This run uses the ASAP7 PDK with modified .lib files. The gates' delay, capacitance and power values were changed, so the results differ from those of the original ASAP7. The other PDK files (.lef, .gds, wire RC) are unchanged.

File: src/rtl/bolucu_iter.sv
// Iterative radix-2 restoring divider with RISC-V M-extension DIV/REM semantics.
// One operation in flight; quotient and remainder are registered and held until the next result.
module bolucu_iter #(
    parameter int unsigned VERI_BIT = 32
) (
    input  logic                clk_i,
    input  logic                rst_i,
    input  logic [VERI_BIT-1:0] bolunen_i,
    input  logic                bolunen_isaretli_i,
    input  logic [VERI_BIT-1:0] bolen_i,
    input  logic                bolen_isaretli_i,
    input  logic                islem_gecerli_i,
    output logic                mesgul_o,
    output logic [VERI_BIT-1:0] bolum_o,
    output logic [VERI_BIT-1:0] kalan_o,
    output logic                sonuc_gecerli_o
);

    localparam int unsigned SayW = $clog2(VERI_BIT) + 1;
    localparam logic [VERI_BIT-1:0] MinNeg = {1'b1, {(VERI_BIT-1){1'b0}}};

    typedef enum logic [1:0] {StBosta, StHesapla, StDuzelt} durum_e;

    durum_e              durum_q;
    logic [VERI_BIT-1:0] q_q;
    logic [VERI_BIT-1:0] r_q;
    logic [VERI_BIT:0]   bolen_q;
    logic                neg_q_q;
    logic                neg_r_q;
    logic [SayW-1:0]     sayac_q;
    logic                mesgul_q;
    logic                gecerli_q;
    logic [VERI_BIT-1:0] bolum_q;
    logic [VERI_BIT-1:0] kalan_q;

    logic                isaret0;
    logic                isaret1;
    logic [VERI_BIT-1:0] bolunen_abs;
    logic [VERI_BIT:0]   bolen_ext;
    logic [VERI_BIT:0]   bolen_abs;
    logic                bolen_sifir;
    logic                tasma;
    logic [VERI_BIT:0]   r_kay;
    logic                buyuk_esit;
    logic [VERI_BIT-1:0] fark;
    logic [VERI_BIT-1:0] bolum_son;
    logic [VERI_BIT-1:0] kalan_son;

    always_comb begin
        isaret0     = bolunen_i[VERI_BIT-1] & bolunen_isaretli_i;
        isaret1     = bolen_i[VERI_BIT-1] & bolen_isaretli_i;
        // |MIN_NEG| wraps back to MIN_NEG, which is the correct magnitude read as unsigned.
        bolunen_abs = isaret0 ? -bolunen_i : bolunen_i;
        bolen_ext   = {isaret1, bolen_i};
        bolen_abs   = isaret1 ? -bolen_ext : bolen_ext;
        bolen_sifir = (bolen_i == '0);
        tasma       = isaret0 & isaret1 & (bolunen_i == MinNeg) & (bolen_i == '1);
        r_kay       = {r_q, q_q[VERI_BIT-1]};
        buyuk_esit  = (r_kay >= bolen_q);
        // The true difference is below the divisor, so it always fits in VERI_BIT bits.
        fark        = r_kay[VERI_BIT-1:0] - bolen_q[VERI_BIT-1:0];
        bolum_son   = neg_q_q ? -q_q : q_q;
        kalan_son   = neg_r_q ? -r_q : r_q;
    end

    always_ff @(posedge clk_i) begin
        if (!rst_i) begin
            durum_q   <= StBosta;
            q_q       <= '0;
            r_q       <= '0;
            bolen_q   <= '0;
            neg_q_q   <= 1'b0;
            neg_r_q   <= 1'b0;
            sayac_q   <= '0;
            mesgul_q  <= 1'b0;
            gecerli_q <= 1'b0;
            bolum_q   <= '0;
            kalan_q   <= '0;
        end else begin
            gecerli_q <= 1'b0;
            unique case (durum_q)
                StBosta: begin
                    if (islem_gecerli_i) begin
                        mesgul_q <= 1'b1;
                        bolen_q  <= bolen_abs;
                        sayac_q  <= SayW'(VERI_BIT);
                        if (bolen_sifir) begin
                            q_q     <= '1;
                            r_q     <= bolunen_i;
                            neg_q_q <= 1'b0;
                            neg_r_q <= 1'b0;
                            durum_q <= StDuzelt;
                        end else if (tasma) begin
                            q_q     <= MinNeg;
                            r_q     <= '0;
                            neg_q_q <= 1'b0;
                            neg_r_q <= 1'b0;
                            durum_q <= StDuzelt;
                        end else begin
                            q_q     <= bolunen_abs;
                            r_q     <= '0;
                            neg_q_q <= isaret0 ^ isaret1;
                            neg_r_q <= isaret0;
                            durum_q <= StHesapla;
                        end
                    end
                end
                StHesapla: begin
                    q_q     <= {q_q[VERI_BIT-2:0], buyuk_esit};
                    r_q     <= buyuk_esit ? fark : r_kay[VERI_BIT-1:0];
                    sayac_q <= sayac_q - SayW'(1);
                    if (sayac_q == SayW'(1)) begin
                        durum_q <= StDuzelt;
                    end
                end
                StDuzelt: begin
                    bolum_q   <= bolum_son;
                    kalan_q   <= kalan_son;
                    gecerli_q <= 1'b1;
                    mesgul_q  <= 1'b0;
                    durum_q   <= StBosta;
                end
                default: durum_q <= StBosta;
            endcase
        end
    end

    assign mesgul_o        = mesgul_q;
    assign sonuc_gecerli_o = gecerli_q;
    assign bolum_o         = bolum_q;
    assign kalan_o         = kalan_q;

endmodule

File: config.mk
export PLATFORM = asap7
export DESIGN_NAME = bolucu_iter
export DESIGN_NICKNAME = d
export VERILOG_FILES = /design/src/rtl/bolucu_iter.sv
export SDC_FILE = /design/constraint.sdc
export NUM_CORES = 1
export LEC_CHECK = 0
export ABC_AREA = 1
export ABC_CLOCK_PERIOD_IN_PS = 468
export BUFFER_PORTS_ARGS = -buffer_cell BUFx2_ASAP7_75t_R
export CORE_MARGIN = 3
export CORE_UTILIZATION = 50
export CORNER = WC
export DETAILED_ROUTE_END_ITERATION = 10
export GPL_ROUTABILITY_DRIVEN = 0
export PLACE_DENSITY = 0.73
export SLEW_MARGIN = 20
export SYNTH_ARGS = -nofsm -noshare
export SYNTH_HDL_FRONTEND = slang
export SYNTH_SLANG_ARGS = --single-unit
export TNS_END_PERCENT = 1
export WC_NLDM_LIB_FILES = /design/modified/asap7sc7p5t_AO_RVT_SS_nldm_211120.lib /design/modified/asap7sc7p5t_INVBUF_RVT_SS_nldm_220122.lib /design/modified/asap7sc7p5t_OA_RVT_SS_nldm_211120.lib /design/modified/asap7sc7p5t_SIMPLE_RVT_SS_nldm_211120.lib /design/modified/asap7sc7p5t_SEQ_RVT_SS_nldm_220123.lib
File: constraint.sdc
# times in ps, capacitances in fF
create_clock -name clk_i -period 468 [get_ports clk_i]
set_clock_uncertainty 15 [all_clocks]
set_input_delay 93.6 -clock clk_i [delete_from_list [all_inputs] [get_ports clk_i]]
set_output_delay 93.6 -clock clk_i [all_outputs]
set_load 2 [all_outputs]
File: asap7_excerpts/config.mk
# Some lines of asap7/config.mk
# A value set with ?= is a default, which the design's own settings replace.
export DONT_USE_CELLS          = *x1p*_ASAP7* *xp*_ASAP7*
export DONT_USE_CELLS          += SDF* ICG*
export PLACE_DENSITY ?= 0.60
export MIN_ROUTING_LAYER       ?= M2
export MIN_CLK_ROUTING_LAYER   ?= M4
export MAX_ROUTING_LAYER       ?= M7
File: asap7_excerpts/tech.lef
# Some lines of asap7/lef/asap7_tech_1x_201209.lef
LAYER M2
  TYPE ROUTING ;
  DIRECTION HORIZONTAL ;
  WIDTH 0.018 ;
  PITCH 0.045 0.036 ;
END M2
LAYER M3
  TYPE ROUTING ;
  DIRECTION VERTICAL ;
  PITCH 0.036 ;
  WIDTH 0.018 ;
END M3
LAYER M4
  TYPE ROUTING ;
  DIRECTION HORIZONTAL ;
  PITCH 0.048 ;
  WIDTH 0.024 ;
END M4
LAYER M5
  TYPE ROUTING ;
  DIRECTION VERTICAL ;
  PITCH 0.048 ;
  WIDTH 0.024 ;
END M5
LAYER M6
  TYPE ROUTING ;
  DIRECTION HORIZONTAL ;
  PITCH 0.064 ;
  WIDTH 0.032 ;
END M6
LAYER M7
  TYPE ROUTING ;
  DIRECTION VERTICAL ;
  PITCH 0.064 ;
  WIDTH 0.032 ;
  TYPE ROUTING ;
  DIRECTION VERTICAL ;
END M7
# Some lines of asap7/lef/asap7sc7p5t_28_R_1x_220121a.lef
SITE asap7sc7p5t
  CLASS CORE ;
  SIZE 0.054 BY 0.270 ;
END asap7sc7p5t
File: asap7_excerpts/setRC.tcl
# Some lines of asap7/setRC.tcl
# kohm/um and fF/um, for estimates until the routed wires are extracted.
set_layer_rc -layer M2 -resistance 4.62311E-02 -capacitance 1.84542E-01
set_layer_rc -layer M3 -resistance 3.63251E-02 -capacitance 1.53955E-01
set_layer_rc -layer M4 -resistance 2.03083E-02 -capacitance 1.89434E-01
set_layer_rc -layer M5 -resistance 1.93005E-02 -capacitance 1.71593E-01
set_layer_rc -layer M6 -resistance 1.18619E-02 -capacitance 1.76146E-01
set_layer_rc -layer M7 -resistance 1.25311E-02 -capacitance 1.47030E-01
set_wire_rc -signal -resistance 3.23151E-02 -capacitance 1.73323E-01
set_wire_rc -clock -resistance 5.13971E-02 -capacitance 1.44549E-01
File: asap7_excerpts/modified/cells.lib
/* modified .lib (not the original values) */
/* Excerpt of the modified library that the flow read. Cells: for some kinds of gate, the type with
   the most total area after synthesis of run 1. Some cells of the worst setup path after layout of
   run 1 are included. Delay tables are given for some arcs of that path, cut to the rows and
   columns near its slews and loads. Of an arc's conditions, only those that set its delay on the
   path are kept. Further tables are examples, with their first few index points only. All files
   have the units and conditions of the first. Other cells, attributes and tables are omitted. */
/* /design/modified/asap7sc7p5t_AO_RVT_SS_nldm_211120.lib (modified) */
library (asap7sc7p5t_AO_RVT_SS_nldm_211120) {
  delay_model : table_lookup;
  capacitive_load_unit (1,ff);
  leakage_power_unit : "1pW";
  time_unit : "1ps";
  voltage_unit : "1V";
  nom_voltage : 0.63;
  lu_table_template (delay_template_7x7_x1) {
    variable_1 : input_net_transition;
    variable_2 : total_output_net_capacitance;
  }
  cell (AO21x1_ASAP7_75t_R) {
    area : 0.08748;
    leakage_power () {
      value : 1802.99;
    }
    pin (Y) {
      direction : output;
      function : "(A1 * A2) + (B)";
      max_capacitance : 46.08;
      timing () {
        related_pin : "A1";
        timing_sense : positive_unate;
        timing_type : combinational;
        cell_rise (delay_template_7x7_x1) {
          index_1 ("5, 10, 20");
          index_2 ("0.72, 1.44");
          values ( \
            "23.0586, 27.9653", \
            "24.2386, 29.1482", \
            "26.5208, 31.3984" \
          );
        }
      }
    }
    pin (A1) {
      direction : input;
      capacitance : 0.591682;
    }
    pin (A2) {
      direction : input;
      capacitance : 0.60749;
    }
    pin (B) {
      direction : input;
      capacitance : 0.608512;
    }
  }
}
/* /design/modified/asap7sc7p5t_INVBUF_RVT_SS_nldm_220122.lib (modified) */
library (asap7sc7p5t_INVBUF_RVT_SS_nldm_211120) {
  lu_table_template (delay_template_7x7_x1) {
    variable_1 : input_net_transition;
    variable_2 : total_output_net_capacitance;
  }
  cell (BUFx2_ASAP7_75t_R) {
    area : 0.0729;
    leakage_power () {
      value : 3092.88;
    }
    pin (Y) {
      direction : output;
      function : "A";
      max_capacitance : 92.16;
      timing () {
        related_pin : "A";
        timing_sense : positive_unate;
        timing_type : combinational;
        cell_rise (delay_template_7x7_x1) {
          index_1 ("20, 40");
          index_2 ("2.88, 5.76, 11.52, 23.04");
          values ( \
            "32.0051, 40.8043, 57.8123, 91.4832", \
            "38.2163, 47.0237, 63.9553, 97.6348" \
          );
        }
      }
    }
    pin (A) {
      direction : input;
      capacitance : 0.52676;
    }
  }
  cell (INVx1_ASAP7_75t_R) {
    area : 0.04374;
    leakage_power () {
      value : 1131.45;
    }
    pin (Y) {
      direction : output;
      function : "!A";
      max_capacitance : 46.08;
    }
    pin (A) {
      direction : input;
      capacitance : 0.532465;
    }
  }
  cell (INVx8_ASAP7_75t_R) {
    area : 0.1458;
    pin (Y) {
      direction : output;
      function : "!A";
      max_capacitance : 368.64;
      timing () {
        related_pin : "A";
        timing_sense : negative_unate;
        timing_type : combinational;
        cell_fall (delay_template_7x7_x1) {
          index_1 ("40, 80");
          index_2 ("5.76, 11.52, 23.04");
          values ( \
            "12.8744, 17.1981, 23.6493", \
            "17.345, 23.3534, 32.3558" \
          );
        }
      }
    }
    pin (A) {
      direction : input;
      capacitance : 3.93198;
    }
  }
}
/* /design/modified/asap7sc7p5t_OA_RVT_SS_nldm_211120.lib (modified) */
library (asap7sc7p5t_OA_RVT_SS_nldm_211120) {
  lu_table_template (delay_template_7x7_x1) {
    variable_1 : input_net_transition;
    variable_2 : total_output_net_capacitance;
  }
  power_lut_template (power_template_7x7_x1) {
    variable_1 : input_transition_time;
    variable_2 : total_output_net_capacitance;
  }
  cell (OA21x2_ASAP7_75t_R) {
    area : 0.10206;
    pin (Y) {
      direction : output;
      function : "(A1 * B) + (A2 * B)";
      max_capacitance : 92.16;
      timing () {
        related_pin : "B";
        timing_sense : positive_unate;
        timing_type : combinational;
        when : "(A1 * !A2)";
        cell_rise (delay_template_7x7_x1) {
          index_1 ("20, 40, 80");
          index_2 ("1.44, 2.88");
          values ( \
            "19.3809, 22.5675", \
            "22.1031, 25.2878", \
            "26.6429, 29.9204" \
          );
        }
      }
    }
    pin (A1) {
      direction : input;
      capacitance : 0.589956;
    }
    pin (A2) {
      direction : input;
      capacitance : 0.624363;
    }
    pin (B) {
      direction : input;
      capacitance : 0.611349;
    }
  }
  cell (OAI21x1_ASAP7_75t_R) {
    area : 0.11664;
    leakage_power () {
      value : 1756.47;
    }
    pin (Y) {
      direction : output;
      function : "(!A1 * !A2) + (!B)";
      max_capacitance : 46.08;
      internal_power () {
        related_pin : "B";
        when : "(!A1 * A2)";
        rise_power (power_template_7x7_x1) {
          index_1 ("5, 10, 20");
          index_2 ("0.72, 1.44, 2.88");
          values ( \
            "0.343613, 0.347912, 0.351685", \
            "0.337506, 0.341796, 0.347878", \
            "0.329269, 0.335048, 0.339101" \
          );
        }
      }
    }
    pin (A1) {
      direction : input;
      capacitance : 1.18248;
    }
    pin (A2) {
      direction : input;
      capacitance : 1.00552;
    }
    pin (B) {
      direction : input;
      capacitance : 1.34269;
    }
  }
}
/* /design/modified/asap7sc7p5t_SIMPLE_RVT_SS_nldm_211120.lib (modified) */
library (asap7sc7p5t_SIMPLE_RVT_SS_nldm_211120) {
  lu_table_template (delay_template_7x7_x1) {
    variable_1 : input_net_transition;
    variable_2 : total_output_net_capacitance;
  }
  power_lut_template (power_template_7x7_x1) {
    variable_1 : input_transition_time;
    variable_2 : total_output_net_capacitance;
  }
  cell (AND3x1_ASAP7_75t_R) {
    area : 0.08748;
    leakage_power () {
      value : 1945.06;
    }
    pin (Y) {
      direction : output;
      function : "(A * B * C)";
      max_capacitance : 46.08;
      timing () {
        related_pin : "A";
        timing_sense : positive_unate;
        timing_type : combinational;
        cell_rise (delay_template_7x7_x1) {
          index_1 ("5, 10");
          index_2 ("0.72, 1.44, 2.88");
          values ( \
            "32.6866, 38.6328, 48.9485", \
            "33.9204, 39.8316, 50.1768" \
          );
        }
      }
    }
    pin (A) {
      direction : input;
      capacitance : 0.619995;
    }
    pin (B) {
      direction : input;
      capacitance : 0.57758;
    }
    pin (C) {
      direction : input;
      capacitance : 0.576688;
    }
  }
  cell (MAJx2_ASAP7_75t_R) {
    area : 0.13122;
    leakage_power () {
      value : 4547.2;
    }
    pin (Y) {
      direction : output;
      function : "(A * B) + (A * C) + (B * C)";
      max_capacitance : 92.16;
      timing () {
        related_pin : "A";
        timing_sense : positive_unate;
        timing_type : combinational;
        cell_rise (delay_template_7x7_x1) {
          index_1 ("5, 10");
          index_2 ("1.44, 2.88, 5.76");
          values ( \
            "22.197, 26.3196, 33.4589", \
            "23.2648, 27.3759, 34.5239" \
          );
        }
      }
    }
    pin (A) {
      direction : input;
      capacitance : 0.578115;
    }
    pin (B) {
      direction : input;
      capacitance : 1.08808;
    }
    pin (C) {
      direction : input;
      capacitance : 0.917926;
    }
  }
  cell (NAND2x1_ASAP7_75t_R) {
    area : 0.08748;
    leakage_power () {
      value : 1336.07;
    }
    pin (Y) {
      direction : output;
      function : "(!A) + (!B)";
      max_capacitance : 46.08;
    }
    pin (A) {
      direction : input;
      capacitance : 1.06363;
    }
    pin (B) {
      direction : input;
      capacitance : 1.06311;
    }
  }
  cell (NAND2x2_ASAP7_75t_R) {
    area : 0.1458;
    pin (Y) {
      direction : output;
      function : "(!A) + (!B)";
      max_capacitance : 92.16;
      timing () {
        related_pin : "B";
        timing_sense : negative_unate;
        timing_type : combinational;
        cell_rise (delay_template_7x7_x1) {
          index_1 ("10, 20, 40");
          index_2 ("5.76, 11.52, 23.04");
          values ( \
            "22.8533, 37.7685, 67.355", \
            "25.6766, 40.6291, 70.2368", \
            "31.5878, 46.4559, 76.0319" \
          );
        }
      }
    }
    pin (A) {
      direction : input;
      capacitance : 2.0599;
    }
    pin (B) {
      direction : input;
      capacitance : 2.19759;
    }
  }
  cell (NOR2x1_ASAP7_75t_R) {
    area : 0.08748;
    leakage_power () {
      value : 1893.54;
    }
    pin (Y) {
      direction : output;
      function : "(!A * !B)";
      max_capacitance : 46.08;
      timing () {
        related_pin : "A";
        timing_sense : negative_unate;
        timing_type : combinational;
        cell_rise (delay_template_7x7_x1) {
          index_1 ("10, 20, 40, 80");
          index_2 ("1.44, 2.88");
          values ( \
            "14.5882, 21.2385", \
            "16.6477, 23.3384", \
            "20.0941, 27.1236", \
            "24.4644, 32.8753" \
          );
        }
      }
      internal_power () {
        related_pin : "B";
        rise_power (power_template_7x7_x1) {
          index_1 ("5, 10, 20");
          index_2 ("0.72, 1.44");
          values ( \
            "0.265013, 0.26887", \
            "0.257908, 0.262534", \
            "0.252176, 0.255939" \
          );
        }
      }
    }
    pin (A) {
      direction : input;
      capacitance : 0.902597;
    }
    pin (B) {
      direction : input;
      capacitance : 0.917428;
    }
  }
  cell (OR3x1_ASAP7_75t_R) {
    area : 0.08748;
    leakage_power () {
      value : 1177.71;
    }
    pin (Y) {
      direction : output;
      function : "(A) + (B) + (C)";
      max_capacitance : 46.08;
      timing () {
        related_pin : "A";
        timing_sense : positive_unate;
        timing_type : combinational;
        cell_rise (delay_template_7x7_x1) {
          index_1 ("5, 10");
          index_2 ("0.72, 1.44");
          values ( \
            "18.0958, 22.68", \
            "19.7362, 24.3431" \
          );
        }
      }
    }
    pin (A) {
      direction : input;
      capacitance : 0.680982;
    }
    pin (B) {
      direction : input;
      capacitance : 0.63352;
    }
    pin (C) {
      direction : input;
      capacitance : 0.634166;
    }
  }
  cell (XOR2x2_ASAP7_75t_R) {
    area : 0.16038;
    leakage_power () {
      value : 5694.35;
    }
    pin (Y) {
      direction : output;
      function : "(A * !B) + (!A * B)";
      max_capacitance : 92.16;
      timing () {
        related_pin : "A";
        timing_sense : positive_unate;
        timing_type : combinational;
        when : "!B";
        cell_rise (delay_template_7x7_x1) {
          index_1 ("5, 10");
          index_2 ("1.44, 2.88");
          values ( \
            "28.833, 34.1623", \
            "30.1043, 35.4223" \
          );
        }
      }
    }
    pin (A) {
      direction : input;
      capacitance : 0.745584;
    }
    pin (B) {
      direction : input;
      capacitance : 0.793017;
    }
  }
}
/* /design/modified/asap7sc7p5t_SEQ_RVT_SS_nldm_220123.lib (modified) */
library (asap7sc7p5t_SEQ_RVT_SS_nldm_220123) {
  lu_table_template (delay_template_7x7) {
    variable_1 : input_net_transition;
    variable_2 : total_output_net_capacitance;
  }
  power_lut_template (passive_power_template_7x1) {
    variable_1 : input_transition_time;
  }
  cell (DFFHQNx1_ASAP7_75t_R) {
    area : 0.2916;
    leakage_power () {
      value : 3022.31;
    }
    pin (QN) {
      direction : output;
      function : "IQN";
      max_capacitance : 46.08;
      timing () {
        related_pin : "CLK";
        timing_sense : non_unate;
        timing_type : rising_edge;
        cell_fall (delay_template_7x7) {
          index_1 ("20, 40");
          index_2 ("5.76, 11.52");
          values ( \
            "103.332, 131.357", \
            "109.482, 137.558" \
          );
        }
      }
    }
    pin (CLK) {
      direction : input;
      capacitance : 0.602961;
      internal_power () {
        when : "(!D * !QN)";
        fall_power (passive_power_template_7x1) {
          index_1 ("5, 10");
          values ( \
            "0.469354, 0.467167" \
          );
        }
      }
    }
    pin (D) {
      direction : input;
      capacitance : 0.70838;
    }
    ff (IQN,IQNN) {
      clocked_on : "CLK";
      next_state : "!D";
    }
  }
}
(results with the modified .lib)
Word level (Yosys, flattened, before mapping)
Index checks and enable logic that the tools add are counted.

Bits in registers: 173. Output and inout port bits: 66. Logic and storage cells: 65.

$add $sub $neg: 6. $lt $le $gt $ge: 1. Eq/ne operators: 7. Mux-type cells: 26. Bitwise operators: 6. Reduce and logical (&&, ||, !) cells: 8.

Operator list (number): 2-to-1 mux 32 bit (9); case mux 32 bit (2 select lines) (2); negation 32 bit (3); == test 32 bit (second input constant) (2); >= comparator 33 bit (1); 2-to-1 mux 33 bit (1); negation 33 bit (1); logical NOT 32 bit (1); subtractor 32 bit (1); case mux 6 bit (2 select lines) (1); 2-to-1 mux 2 bit (4); AND reduction 2 bit (4); == test 6 x 1 -> 1 bit (second input constant) (1); 2-to-1 mux 1 bit (6); 2-to-1 mux 6 bit (1); subtractor 6 x 1 -> 6 bit (second input constant) (1); AND 1 bit (5); != test 2 bit (second input constant) (2); case mux 2 bit (2 select lines) (1); nonzero test 2 bit (2); == test 2 x 1 -> 1 bit (second input constant) (1); == test 2 bit (second input constant) (1); logical NOT 2 bit (1); case mux 1 bit (2 select lines) (1); bitwise XOR 1 bit (1).

Logic depth before layout (Yosys ltp)
Gate-level depths: netlist of run 1.

Depth in word-level cells: 8. Mapped depth: 19.

Least setup slack after synthesis of run 1
Ideal clock, no wire load.

Path kind: reg2reg. Start point: register r_q[0]. End point: register r_q[15]. Setup time: 24.1 ps. Arrival time: 383.8 ps. Slack: 45.1 ps. Stages on the path, launching flop included: 17. Buffers on the path: 2. Path through: DFFHQNx1 INVx1 OA22x2 OAI21x1 OAI21x1 INVx1 OAI21x1 INVx1 NOR2x2 NOR2x2 OAI21x1 BUFx12f BUFx12f NAND2x1 INVx1 NOR2x1 OA21x2.

Longest elaborated chain between the ends: 3. Elaborated cells on any way between the ends: 4.

Ends and longest elaborated chain: start, declared (line 26) `logic [VERI_BIT-1:0] r_q;`; start signal, assigned (line 89) `r_q <= bolunen_i;`; start signal, assigned (line 110) `r_q <= buyuk_esit ? fark : r_kay[VERI_BIT-1:0];`; subtractor 32 bit or >= comparator 33 bit (tied branches) (line 61, 59); 2-to-1 mux 32 bit * (line 110); case mux 32 bit (2 select lines) * (line 81) `unique case (durum_q)`.

Every way passes the cells marked *; elsewhere a longest branch is shown, timed or not. A chain may end at the register's enable or synchronous reset.

Worst setup path after layout of run 1
Start point: register r_q[22]. End point: register q_q[0].

Longest elaborated chain between the ends: 2.

Ends and longest elaborated chain: >= comparator 33 bit (line 59) `buyuk_esit = (r_kay >= bolen_q);`; case mux 32 bit (2 select lines) (line 81); end signal, assigned (line 94) `q_q <= MinNeg;`; end signal, assigned (line 100) `q_q <= bolunen_abs;`; end signal, assigned (line 109) `q_q <= {q_q[VERI_BIT-2:0], buyuk_esit};`; end, declared (line 25) `logic [VERI_BIT-1:0] q_q;`.

No other way between the ends.

Use of the excerpt's cells after synthesis of run 1
Instances and area: DFFHQNx1 (number 172, area 50.155 um^2); OAI21x1 (number 366, area 42.690 um^2); NOR2x1 (number 269, area 23.532 um^2); INVx1 (number 530, area 23.182 um^2); NAND2x1 (number 159, area 13.909 um^2); OA21x2 (number 127, area 12.962 um^2); XOR2x2 (number 79, area 12.670 um^2); AO21x1 (number 121, area 10.585 um^2); BUFx2 (number 55, area 4.010 um^2); OR3x1 (number 23, area 2.012 um^2); AND3x1 (number 22, area 1.925 um^2); NAND2x2 (number 10, area 1.458 um^2); MAJx2 (number 3, area 0.394 um^2); INVx8 (number 1, area 0.146 um^2); types not in the excerpt (31) (number 302, area 38.433 um^2); total (number 2239, area 238.062 um^2).

Slew, load and delay along the final worst setup path of run 1
Extracted parasitics: loads include the wires, and delays are computed at the effective capacitance, not at the whole load.

Path kind: reg2reg. Launch clock arrival: 107.0 ps.

Arc by arc: DFFHQNx1 (arc CLK -> QN, edges rise -> fall, input wire delay 0.0 ps, slew at the input 21.9 ps, fanout 5, load 6.62 fF, arc delay 107.5 ps, output arrival 214.5 ps); NOR2x1 (arc B -> Y, edges fall -> rise, input wire delay 1.3 ps, slew at the input 83.7 ps, fanout 3, load 3.75 fF, arc delay 39.1 ps, output arrival 254.9 ps); OAI22x1 (arc A2 -> Y, edges rise -> fall, input wire delay 0.3 ps, slew at the input 54.0 ps, fanout 3, load 3.10 fF, arc delay 21.3 ps, output arrival 276.6 ps); NOR2x1 (arc A -> Y, edges fall -> rise, input wire delay 0.4 ps, slew at the input 24.8 ps, fanout 2, load 2.53 fF, arc delay 22.5 ps, output arrival 299.4 ps); INVx2 (arc A -> Y, edges rise -> fall, input wire delay 0.2 ps, slew at the input 32.8 ps, fanout 2, load 3.53 fF, arc delay 16.4 ps, output arrival 316.0 ps); NOR2x2 (arc A -> Y, edges fall -> rise, input wire delay 0.6 ps, slew at the input 19.1 ps, fanout 2, load 2.90 fF, arc delay 16.3 ps, output arrival 332.9 ps); INVx1 (arc A -> Y, edges rise -> fall, input wire delay 0.2 ps, slew at the input 20.7 ps, fanout 1, load 1.36 fF, arc delay 12.5 ps, output arrival 345.6 ps); OAI21x1 (arc A1 -> Y, edges fall -> rise, input wire delay 0.1 ps, slew at the input 13.8 ps, fanout 1, load 1.76 fF, arc delay 13.4 ps, output arrival 359.1 ps); NOR2x2 (arc A -> Y, edges rise -> fall, input wire delay 0.1 ps, slew at the input 20.1 ps, fanout 3, load 3.33 fF, arc delay 15.8 ps, output arrival 375.0 ps); OAI21x1 (arc A2 -> Y, edges fall -> rise, input wire delay 0.5 ps, slew at the input 18.5 ps, fanout 4, load 3.62 fF, arc delay 20.1 ps, output arrival 395.7 ps); BUFx2 (arc A -> Y, edges rise -> rise, input wire delay 0.7 ps, slew at the input 34.9 ps, fanout 3, load 6.27 fF, arc delay 46.7 ps, output arrival 443.1 ps); INVx8 (arc A -> Y, edges rise -> fall, input wire delay 0.5 ps, slew at the input 47.1 ps, fanout 17, load 18.68 fF, arc delay 20.6 ps, output arrival 464.1 ps); NAND2x2 (arc B -> Y, edges fall -> rise, input wire delay 1.4 ps, slew at the input 30.0 ps, fanout 5, load 5.88 fF, arc delay 28.7 ps, output arrival 494.3 ps); OA21x2 (arc B -> Y, edges rise -> rise, input wire delay 0.6 ps, slew at the input 52.5 ps, fanout 1, load 1.16 fF, arc delay 22.9 ps, output arrival 517.8 ps); OAI21x1 (arc A2 -> Y, edges rise -> fall, input wire delay 0.1 ps, slew at the input 11.1 ps, fanout 1, load 1.10 fF, arc delay 7.9 ps, output arrival 525.7 ps); INVx2 (arc A -> Y, edges fall -> rise, input wire delay 0.1 ps, slew at the input 19.2 ps, fanout 1, load 0.75 fF, arc delay 8.7 ps, output arrival 534.5 ps).

Arrival time: 534.6 ps. Required time: 544.1 ps. Slack: 9.5 ps.

(results with the modified .lib)
==> impl_metrics.yaml, run 1 <==
detailed_routing:
  drcViolationCount: 0
  wl_m4_um: 746
  finalWirelength_um: 5754
  route.m3.wl_um: 2647
  wl_m2_um: 2115
  wl_per_cell_um: 2.244
  final_antenna_net_count: 0
  dr.first_iter.drc_count: 250
  num_vias: 17750
  dr.pass1.iters: 6
  via_per_inst: 6.924
cts:
  clk_latency_ps: 113
  cts.sinks: 172
  cts_tree: "built"
  clock_tree.buffer_depth: 2
  cts-buffers-inserted: 17
  clk_pin_slew_ps: 22
  htreeDepth: 4
  cts-root-buf: "BUFx8"
grt:
  grt_usage_pct: 8.852
  grt_max_degree: 56
  grt_pass1_vias: 16000
  grt_overflow_total: 0
  grt_first_pass_wirelength_um: 8685
timing:
  setup_viol: 0
  slew_violations: 0
  rsz0062_at_grt: "yes"
  fin_crit_ps: 458.5
  worst_pin_slew_ps: 221.7
  fin_crit_sh_pct: 97.97
  maxSlewHeadroom_pct: 30.72
  hold_viol: 0
  whs_ps: 8.449
  setup_ws_ps: 9.478
  setup_tns_ps: 0
  fmax_mhz: 2181
die:
  coreArea_um2: 464.2
  die_h_um: 27.82
  num_rows: 79
  io_pins: 135
  die_w_um: 27.82
  start_util_pct: 51.29
  dieArea_um2: 774.0
yosys:
  netlist.area_leader.share_pct: 21.07
  syn_nets: 2309
  synth_cell_types: 45
  ys_warn_count: 1
  synth-seq-cells: 172
  avgSynthCellArea_um2: 0.1063
  yosysTopAreaCell: "DFFHQNx1"
  async_flop_share_pct: 0
  yosysSeqAreaShare_pct: 21.07
  synth_ff_type: "DFFHQNx1"
  syn_area_um2: 238.1
  netlist_instances: 2239
  synthTopCellsByArea: "DFFHQNx1 (21%), OAI21x1 (18%), NOR2x1 (9.9%), INVx1 (9.7%), NAND2x1 (5.8%)"
power:
  power.density_mw_per_mm2: 6379
  max-vdd-ir-drop_v: 0.004980
  power.leakage_nw: 3899
cells_and_area:
  final_nets: 2463
  antenna_cells: 0
  layout_commonest_cell: "INVx1"
  n_fill_cell: 2496
  final_layout_size_suffix_gt1_share_pct: 26.02
  mostFrequentLayoutCells: "INVx1 (527), OAI21x1 (366), NOR2x1 (269), BUFx2 (209), DFFHQNx1 (169)"
  utilization_pct: 55.95
  area_growth_pct: 9.101
  seq_area_um2: 50.20
  multi_input_area_um2: 150.5
placement:
  pre_cts_ws_ps: 8.181
  dpl.hpwl_um: 4793
  port_buffers: 134
setup_path:
  worstPathMaxFanout: 17
  crit_type: "reg -> reg"
  critPathCaptureType: "flop"
  reg2reg_slack_ps: 9
  worstPathRequired_ps: 544
  crit_arrival_ps: 535
  startpoint_type: "flop"
  reg2reg_depth: 15
  r2r-start: "r_q[22]"
  r2r_end: "q_q[0]"
flow_run:
  cap_viol_max_count: 0
min_path:
  whs_endpoint: "q_q[0]"
  hp-start: "bolunen_i[0]"
  min_path_type: "in -> reg"
  hold_depth: 4
status:
  status: "finished clean"
-- registers in the layout (all words and copies together), names as in the netlist --
name             count
neg_r_q              1
bolen_q             32
sayac_q              6
durum_q              2
kalan_o             32
bolum_o             32
r_q                 32
sonuc_gecerli_o      1
mesgul_o             1
neg_q_q              1
q_q                 32
-- cells by family after synthesis --
logic type      after synthesis  share of synthesized area [%]
buf+inv                     688                          15.70
xor+xnor                    110                          7.472
simple gates                578                          23.51
fa+ha+maj                     4                         0.2511
compound gates              687                          31.99
flops                       172                          21.07
-- layer usage --
| metal | GRT usage (%) | up-vias |
|---|---|---|
| M5 | 2.563 | 6 |
| M2 | 20.13 | 9431 |
| M4 | 3.432 | 127 |
| M7 | 0 | - |
| M3 | 17.02 | 992 |
| M1 | - | 7191 |
| M6 | 0 | 6 |
-- cells in the mapped netlist, types with 13 or more instances --
master and n:
OR3x1 23, INVx2 42, AOI21x1 13, XOR2x2 79
BUFx2 55, NOR2x2 22, NAND3x1 16, OAI22x1 38
DFFHQNx1 172, BUFx6f 22, NOR2x1 269, OAI21x1 366
AO21x1 121, INVx1 530, NAND2x1 159, XNOR2x2 21
NOR3x1 21, OA21x2 127, AND3x1 22
-- report_power, final --
group          total (mW)  internal [mW]  switching, mW
clock               0.394          0.195          0.199
sequential          0.440          0.403         0.0368
combinational       0.823          0.335          0.485
total                1.66          0.932          0.721
-- worst max-delay path: stages, from the launching register on --
cell and delay [ps]:
DFFHQNx1 108, NOR2x1 39, OAI22x1 21, NOR2x1 23, INVx2 16, NOR2x2 16
INVx1 13, OAI21x1 13, NOR2x2 16, OAI21x1 20, BUFx2 47, INVx8 21
NAND2x2 29, OA21x2 23, OAI21x1 8, INVx2 9
-- cell type report --
type	count	share of cell area, %
Tap cell	158	1.774
Sequential cell	172	19.33
Clock buffer	19	2.201
Timing Repair Buffer	234	7.000
Clock inverter	13	1.286
Multi-Input combinational cell	1379	57.96
Inverter	589	10.45
-- worst max path at each step --
stage	cells after the start	slack, ps	from	end
global placement	14	12	bolen_i[1]	r_q[29]
CTS	16	12	bolen_q[20]	q_q[0]
floorplan	16	45	r_q[0]	r_q[15]
detailed placement	14	8	bolen_i[1]	r_q[29]
global route	15	-1	r_q[22]	q_q[0]
finish	15	9	r_q[22]	q_q[0]
-- through the flow --
step                      cells  power (mW)  instance area (um^2)
after detailed placement   2526       1.266                 250.1
after floorplan            2239       1.185                 238.1
after CTS                  2560       1.654                 259.3
after global placement     2526       1.258                 250.1
final                      2564       1.657                 259.7
after global routing       2564       1.710                 259.7
-- repair_timing --
item,CTS,global route
gates resized for setup,0,4
setup endpoints to repair,0,8
endpoints found under the hold margin,2,0
hold buffers,2,0
setup buffers,0,4
Note: power is estimated with default switching activity, not from simulation.
==> run 2: changes to the inputs <==
BUFFER_PORTS_ARGS = -buffer_cell BUFx3_ASAP7_75t_R   (was -buffer_cell BUFx2_ASAP7_75t_R)
(results with the modified .lib)
==> run 2 against run 1 <==
Effect of this change: flip-flop and latch count is the same; sequential share of layout area is essentially flat; first-iteration DRC count increased by 1.2%.
==> impl_metrics.yaml, run 2 (synthesized netlist as in run 1, its figures left out) <==
status:
  status: "finished clean"
cts:
  cts-root-buf: "BUFx8"
  cts_tree: "built"
  htreeDepth: 4
  clk_pin_slew_ps: 21
  clk_latency_ps: 110
  clock_tree.buffer_depth: 2
  cts_setup_buffers: 0
  cts.sinks: 172
  cts-buffers-inserted: 17
setup_path:
  worstPathMaxFanout: 17
  cp_common_cell: "NOR2x2"
  crit_arrival_ps: 529
  cpPeakStageDelay_ps: 111
  path_cells: "INVx4 > NOR2x1 > OAI22x1 > NOR2x1 > INVx2 > NOR2x2 > NAND2x2 > NOR2x2 > NOR2x2 > OAI21x1 > BUFx3 > INVx8 > NAND2x2 > OA21x2 > OAI21x1 > INVx2"
  critPathCaptureType: "flop"
  crit_slowest_cell: "DFFHQNx1"
  worstPathRequired_ps: 541
  startpoint_type: "flop"
  crit_type: "reg -> reg"
cells_and_area:
  area_growth_pct: 8.893
  fin_cells: 2550
  utilization_pct: 55.85
  layout_commonest_cell: "INVx1"
  final_nets: 2449
  mostFrequentLayoutCells: "INVx1 (528), OAI21x1 (366), NOR2x1 (269), DFFHQNx1 (169), NAND2x1 (159)"
  antenna_cells: 0
  finalInstanceArea_um2: 259.2
  final_layout_size_suffix_gt1_share_pct: 25.54
die:
  dieArea_um2: 774.0
  io_pins: 135
  start_util_pct: 51.29
  die_h_um: 27.82
  num_rows: 79
  die_w_um: 27.82
  coreArea_um2: 464.2
timing:
  rsz0062_at_grt: "no"
  maxSlewHeadroom_pct: 30.46
  fmax_mhz: 2194
  setup_ws_ps: 12.22
  slew_violations: 0
  worst_pin_slew_ps: 222.5
  fin_crit_sh_pct: 97.39
  whs_ps: 7.241
  setup_tns_ps: 0
  hold_viol: 0
  fin_crit_ps: 455.8
  setup_viol: 0
detailed_routing:
  via_per_inst: 6.999
  num_vias: 17850
  final_antenna_net_count: 0
  wl_per_cell_um: 2.250
  finalWirelength_um: 5738
  drcViolationCount: 0
  dr.pass1.iters: 4
  dr.first_iter.drc_count: 253
placement:
  port_buffers: 134
  dpl_cell_area_um2: 251.4
  dp_cells: 2516
  pre_cts_ws_ps: 15.23
  dpl.hpwl_um: 4795
min_path:
  min_path_type: "in -> reg"
grt:
  grt_max_degree: 56
  grt_overflow_total: 0
  grt_usage_pct: 8.842
  grt_first_pass_wirelength_um: 8711
  grt_pass1_vias: 16050
power:
  max-vdd-ir-drop_v: 0.004550
  power.leakage_nw: 4039
  finalPower_mw: 1.651
  power.density_mw_per_mm2: 6368
flow_run:
  cap_viol_max_count: 0
-- run 2: critical path, delay by kind of cell, from the launching register on --
| family | cells | cell delay [ps] |
|---|---|---|
| buf+inv | 5 | 103 |
| simple gates | 7 | 131 |
| flops | 1 | 111 |
| compound gates | 4 | 66 |
-- run 2: cell type report --
cell class | count | area [um^2]
tap | 158 | 4.607
inverter | 589 | 27.13
timing repair buffer | 220 | 19.14
clock inverter | 5 | 0.6998
clock buffer | 27 | 6.911
multi-input combinational | 1379 | 150.5
sequential | 172 | 50.20
fill | 2471 | 205.0
-- run 2: final timing paths --
path,start,endpoint,slack [ps],cells after the start
worst min-delay path,bolen_isaretli_i,bolen_q[31],7,6
worst max register to register,r_q[15],q_q[0],12,16
worst min register to register,kalan_o[28],kalan_o[28],48,1
worst max-delay path,r_q[15],q_q[0],12,16
-- run 2: metal layers --
layer,wire [um],vias to the layer above,track usage (%),part of all wire (%)
M2,2152,9539,20.40,38
M6,0,6,0,0
M3,2621,995,16.90,46
M5,251,6,2.665,4.4
M1,-,7162,-,-
M7,0,-,0,0
M4,711,139,3.119,12
-- run 2: power by group --
| group | switching, mW | leakage, nW | internal [mW] |
|---|---|---|---|
| clock | 0.173 | 258 | 0.215 |
| combinational | 0.483 | 3340 | 0.335 |
| sequential | 0.0380 | 443 | 0.403 |
-- run 2: timing repair --
action	in CTS	in global routing
setup endpoints to repair	0	8
gates resized for setup	0	3
hold endpoints to repair	2	0
hold buffers	2	0
==> run 3: changes to the inputs <==
CORE_ASPECT_RATIO = 0.5   (was not set)
(results with the modified .lib)
==> run 3 against run 2 <==
Effect of this change: hold slack got worse by 4.4 ps; final cell count fell by 0.71%; first-iteration DRC count rose by 12%; non-clock buffer count is 1 lower; sequential power hardly changed; global-route usage is 0.39 points lower; via count decreased by 0.92%; sequential share of layout area decreased by 0.069 points; clock-buffer cell count decreased by 10; clock power grew 5%; fmax is 0.15% lower; largest cell class unchanged.
==> impl_metrics.yaml, run 3 (synthesized netlist as in run 1, its figures left out) <==
cells_and_area:
  final_layout_size_suffix_gt1_share_pct: 25.60
  final_nets: 2448
  antenna_cells: 0
  area_growth_pct: 9.346
  utilization_pct: 55.84
  fin_cells: 2532
  mostFrequentLayoutCells: "INVx1 (528), OAI21x1 (366), NOR2x1 (269), DFFHQNx1 (167), NAND2x1 (159)"
  layout_commonest_cell: "INVx1"
grt:
  grt_pass1_vias: 15950
  grt_first_pass_wirelength_um: 8534
  groute.layer.m3.usage_pct: 15.60
  grt_max_degree: 56
  grtUsagem2_pct: 20.27
  grt_usage_pct: 8.447
  grt_overflow_total: 0
  use_m4_pct: 2.812
  top_usage_layer: "M2"
cts:
  cts-root-buf: "BUFx8"
  cts.sinks: 172
  cts_tree: "built"
  clock_tree.buffer_depth: 2
  clk_latency_ps: 113
  clk_pin_slew_ps: 27
  cts-buffers-inserted: 17
  htreeDepth: 4
power:
  pwr-share-seq_pct: 26.5
  p_switching_mw: 0.7341
  power.internal_mw: 0.9283
  p_sw_share_pct: 44.05
  finalPower_mw: 1.666
  power.density_mw_per_mm2: 6402
  clockPowerShare_pct: 24.4
  comb_power_share_pct: 49.1
  max-vdd-ir-drop_v: 0.002712
  power.leakage_nw: 4032
die:
  num_rows: 56
  coreArea_um2: 466.2
  start_util_pct: 51.06
  die_w_um: 36.86
  die_h_um: 21.43
  dieArea_um2: 789.8
  io_pins: 135
status:
  status: "finished clean"
setup_path:
  crit_type: "reg -> reg"
  cpPeakStageDelay_ps: 113
  worstPathRequired_ps: 543
  cp_common_cell: "OAI21x1"
  worstPathMaxFanout: 11
  path_cells: "NOR2x1 > OAI22x1 > NOR2x1 > INVx2 > NOR2x2 > INVx1 > OAI21x1 > NOR2x2 > OAI21x1 > BUFx3 > AO21x1 > OAI21x1 > INVx2"
  reg2reg_depth: 13
  crit_slowest_cell: "DFFHQNx2"
  critPathCaptureType: "flop"
  crit_arrival_ps: 531
  startpoint_type: "flop"
timing:
  slew_violations: 0
  setup_viol: 0
  fmax_mhz: 2191
  fin_crit_sh_pct: 97.54
  worst_pin_slew_ps: 234.8
  hold_viol: 0
  maxSlewHeadroom_pct: 26.61
  rsz0062_at_grt: "yes"
  fin_crit_ps: 456.5
  setup_ws_ps: 11.52
flow_run:
  cap_viol_max_count: 0
detailed_routing:
  finalWirelength_um: 5599
  dr.pass1.iters: 4
  num_vias: 17680
  drcViolationCount: 0
  wl_per_cell_um: 2.211
  dr.first_iter.drc_count: 283
  via_per_inst: 6.983
  final_antenna_net_count: 0
min_path:
  hold_depth: 4
  min_path_type: "in -> reg"
placement:
  dp_cells: 2498
  port_buffers: 134
  pre_cts_ws_ps: 15.66
  dpl.hpwl_um: 4657
## run 3: layout make-up
| class | count | area, um^2 |
|---|---|---|
| Clock buffer | 17 | 5.307 |
| Clock inverter | 15 | 4.214 |
| Fill cell | 2559 | 205.9 |
| Inverter | 589 | 27.13 |
| Multi-Input combinational cell | 1379 | 150.5 |
| Sequential cell | 172 | 50.23 |
| Tap cell | 141 | 4.112 |
| Timing Repair Buffer | 219 | 18.78 |
## run 3: power groups by stage
| stage | registers [mW] | logic [mW] | clock network (mW) |
|---|---|---|---|
| 4_1_cts | 0.441 | 0.816 | 0.408 |
| 3_3_place_gp | 0.451 | 0.807 | 0 |
| 6_report | 0.441 | 0.819 | 0.406 |
| 2_1_floorplan | 0.437 | 0.747 | 0 |
| 3_5_place_dp | 0.452 | 0.813 | 0 |
| 5_1_grt | 0.443 | 0.855 | 0.419 |
## run 3: stage by stage
stage          area (um^2)  TNS [ps]  hold WS (ps)
6_report             260.3         0         2.857
5_1_grt              260.3   -0.1275        0.4721
4_1_cts              260.2         0         5.048
3_5_place_dp         250.6         0         47.95
3_3_place_gp         250.6         0         47.22
2_1_floorplan        238.1         0         46.05
## run 3: path summary, 6_finish.rpt
path | start | slack, ps | end
max | r_q[18] | 12 | r_q[2]
min | bolunen_i[0] | 3 | q_q[0]
max reg2reg | r_q[18] | 12 | r_q[2]
min reg2reg | bolum_o[24] | 48 | bolum_o[24]
## run 3: layer usage
metal | up-vias | wire [um] | share of wire [%]
M3 | 921 | 2458 | 44
M5 | 0 | 255 | 4.6
M6 | 0 | 0 | 0
M2 | 9451 | 2263 | 40
M4 | 150 | 621 | 11
M7 | - | 0 | 0
M1 | 7160 | - | -
## run 3: critical path: cells and delay by family, from the launching register on
| family | cells | cell delay [ps] |
|---|---|---|
| buffers and inverters | 4 | 94 |
| DFF | 1 | 113 |
| and+or+nand+nor | 4 | 88 |
| AOI/OAI and AO/OA | 5 | 118 |
## run 3: what timing repair did
item,CTS,global route
endpoints found under the setup margin,0,22
hold buffers,2,0
gates resized for setup,0,5
setup buffers,0,0
endpoints found under the hold margin,2,0
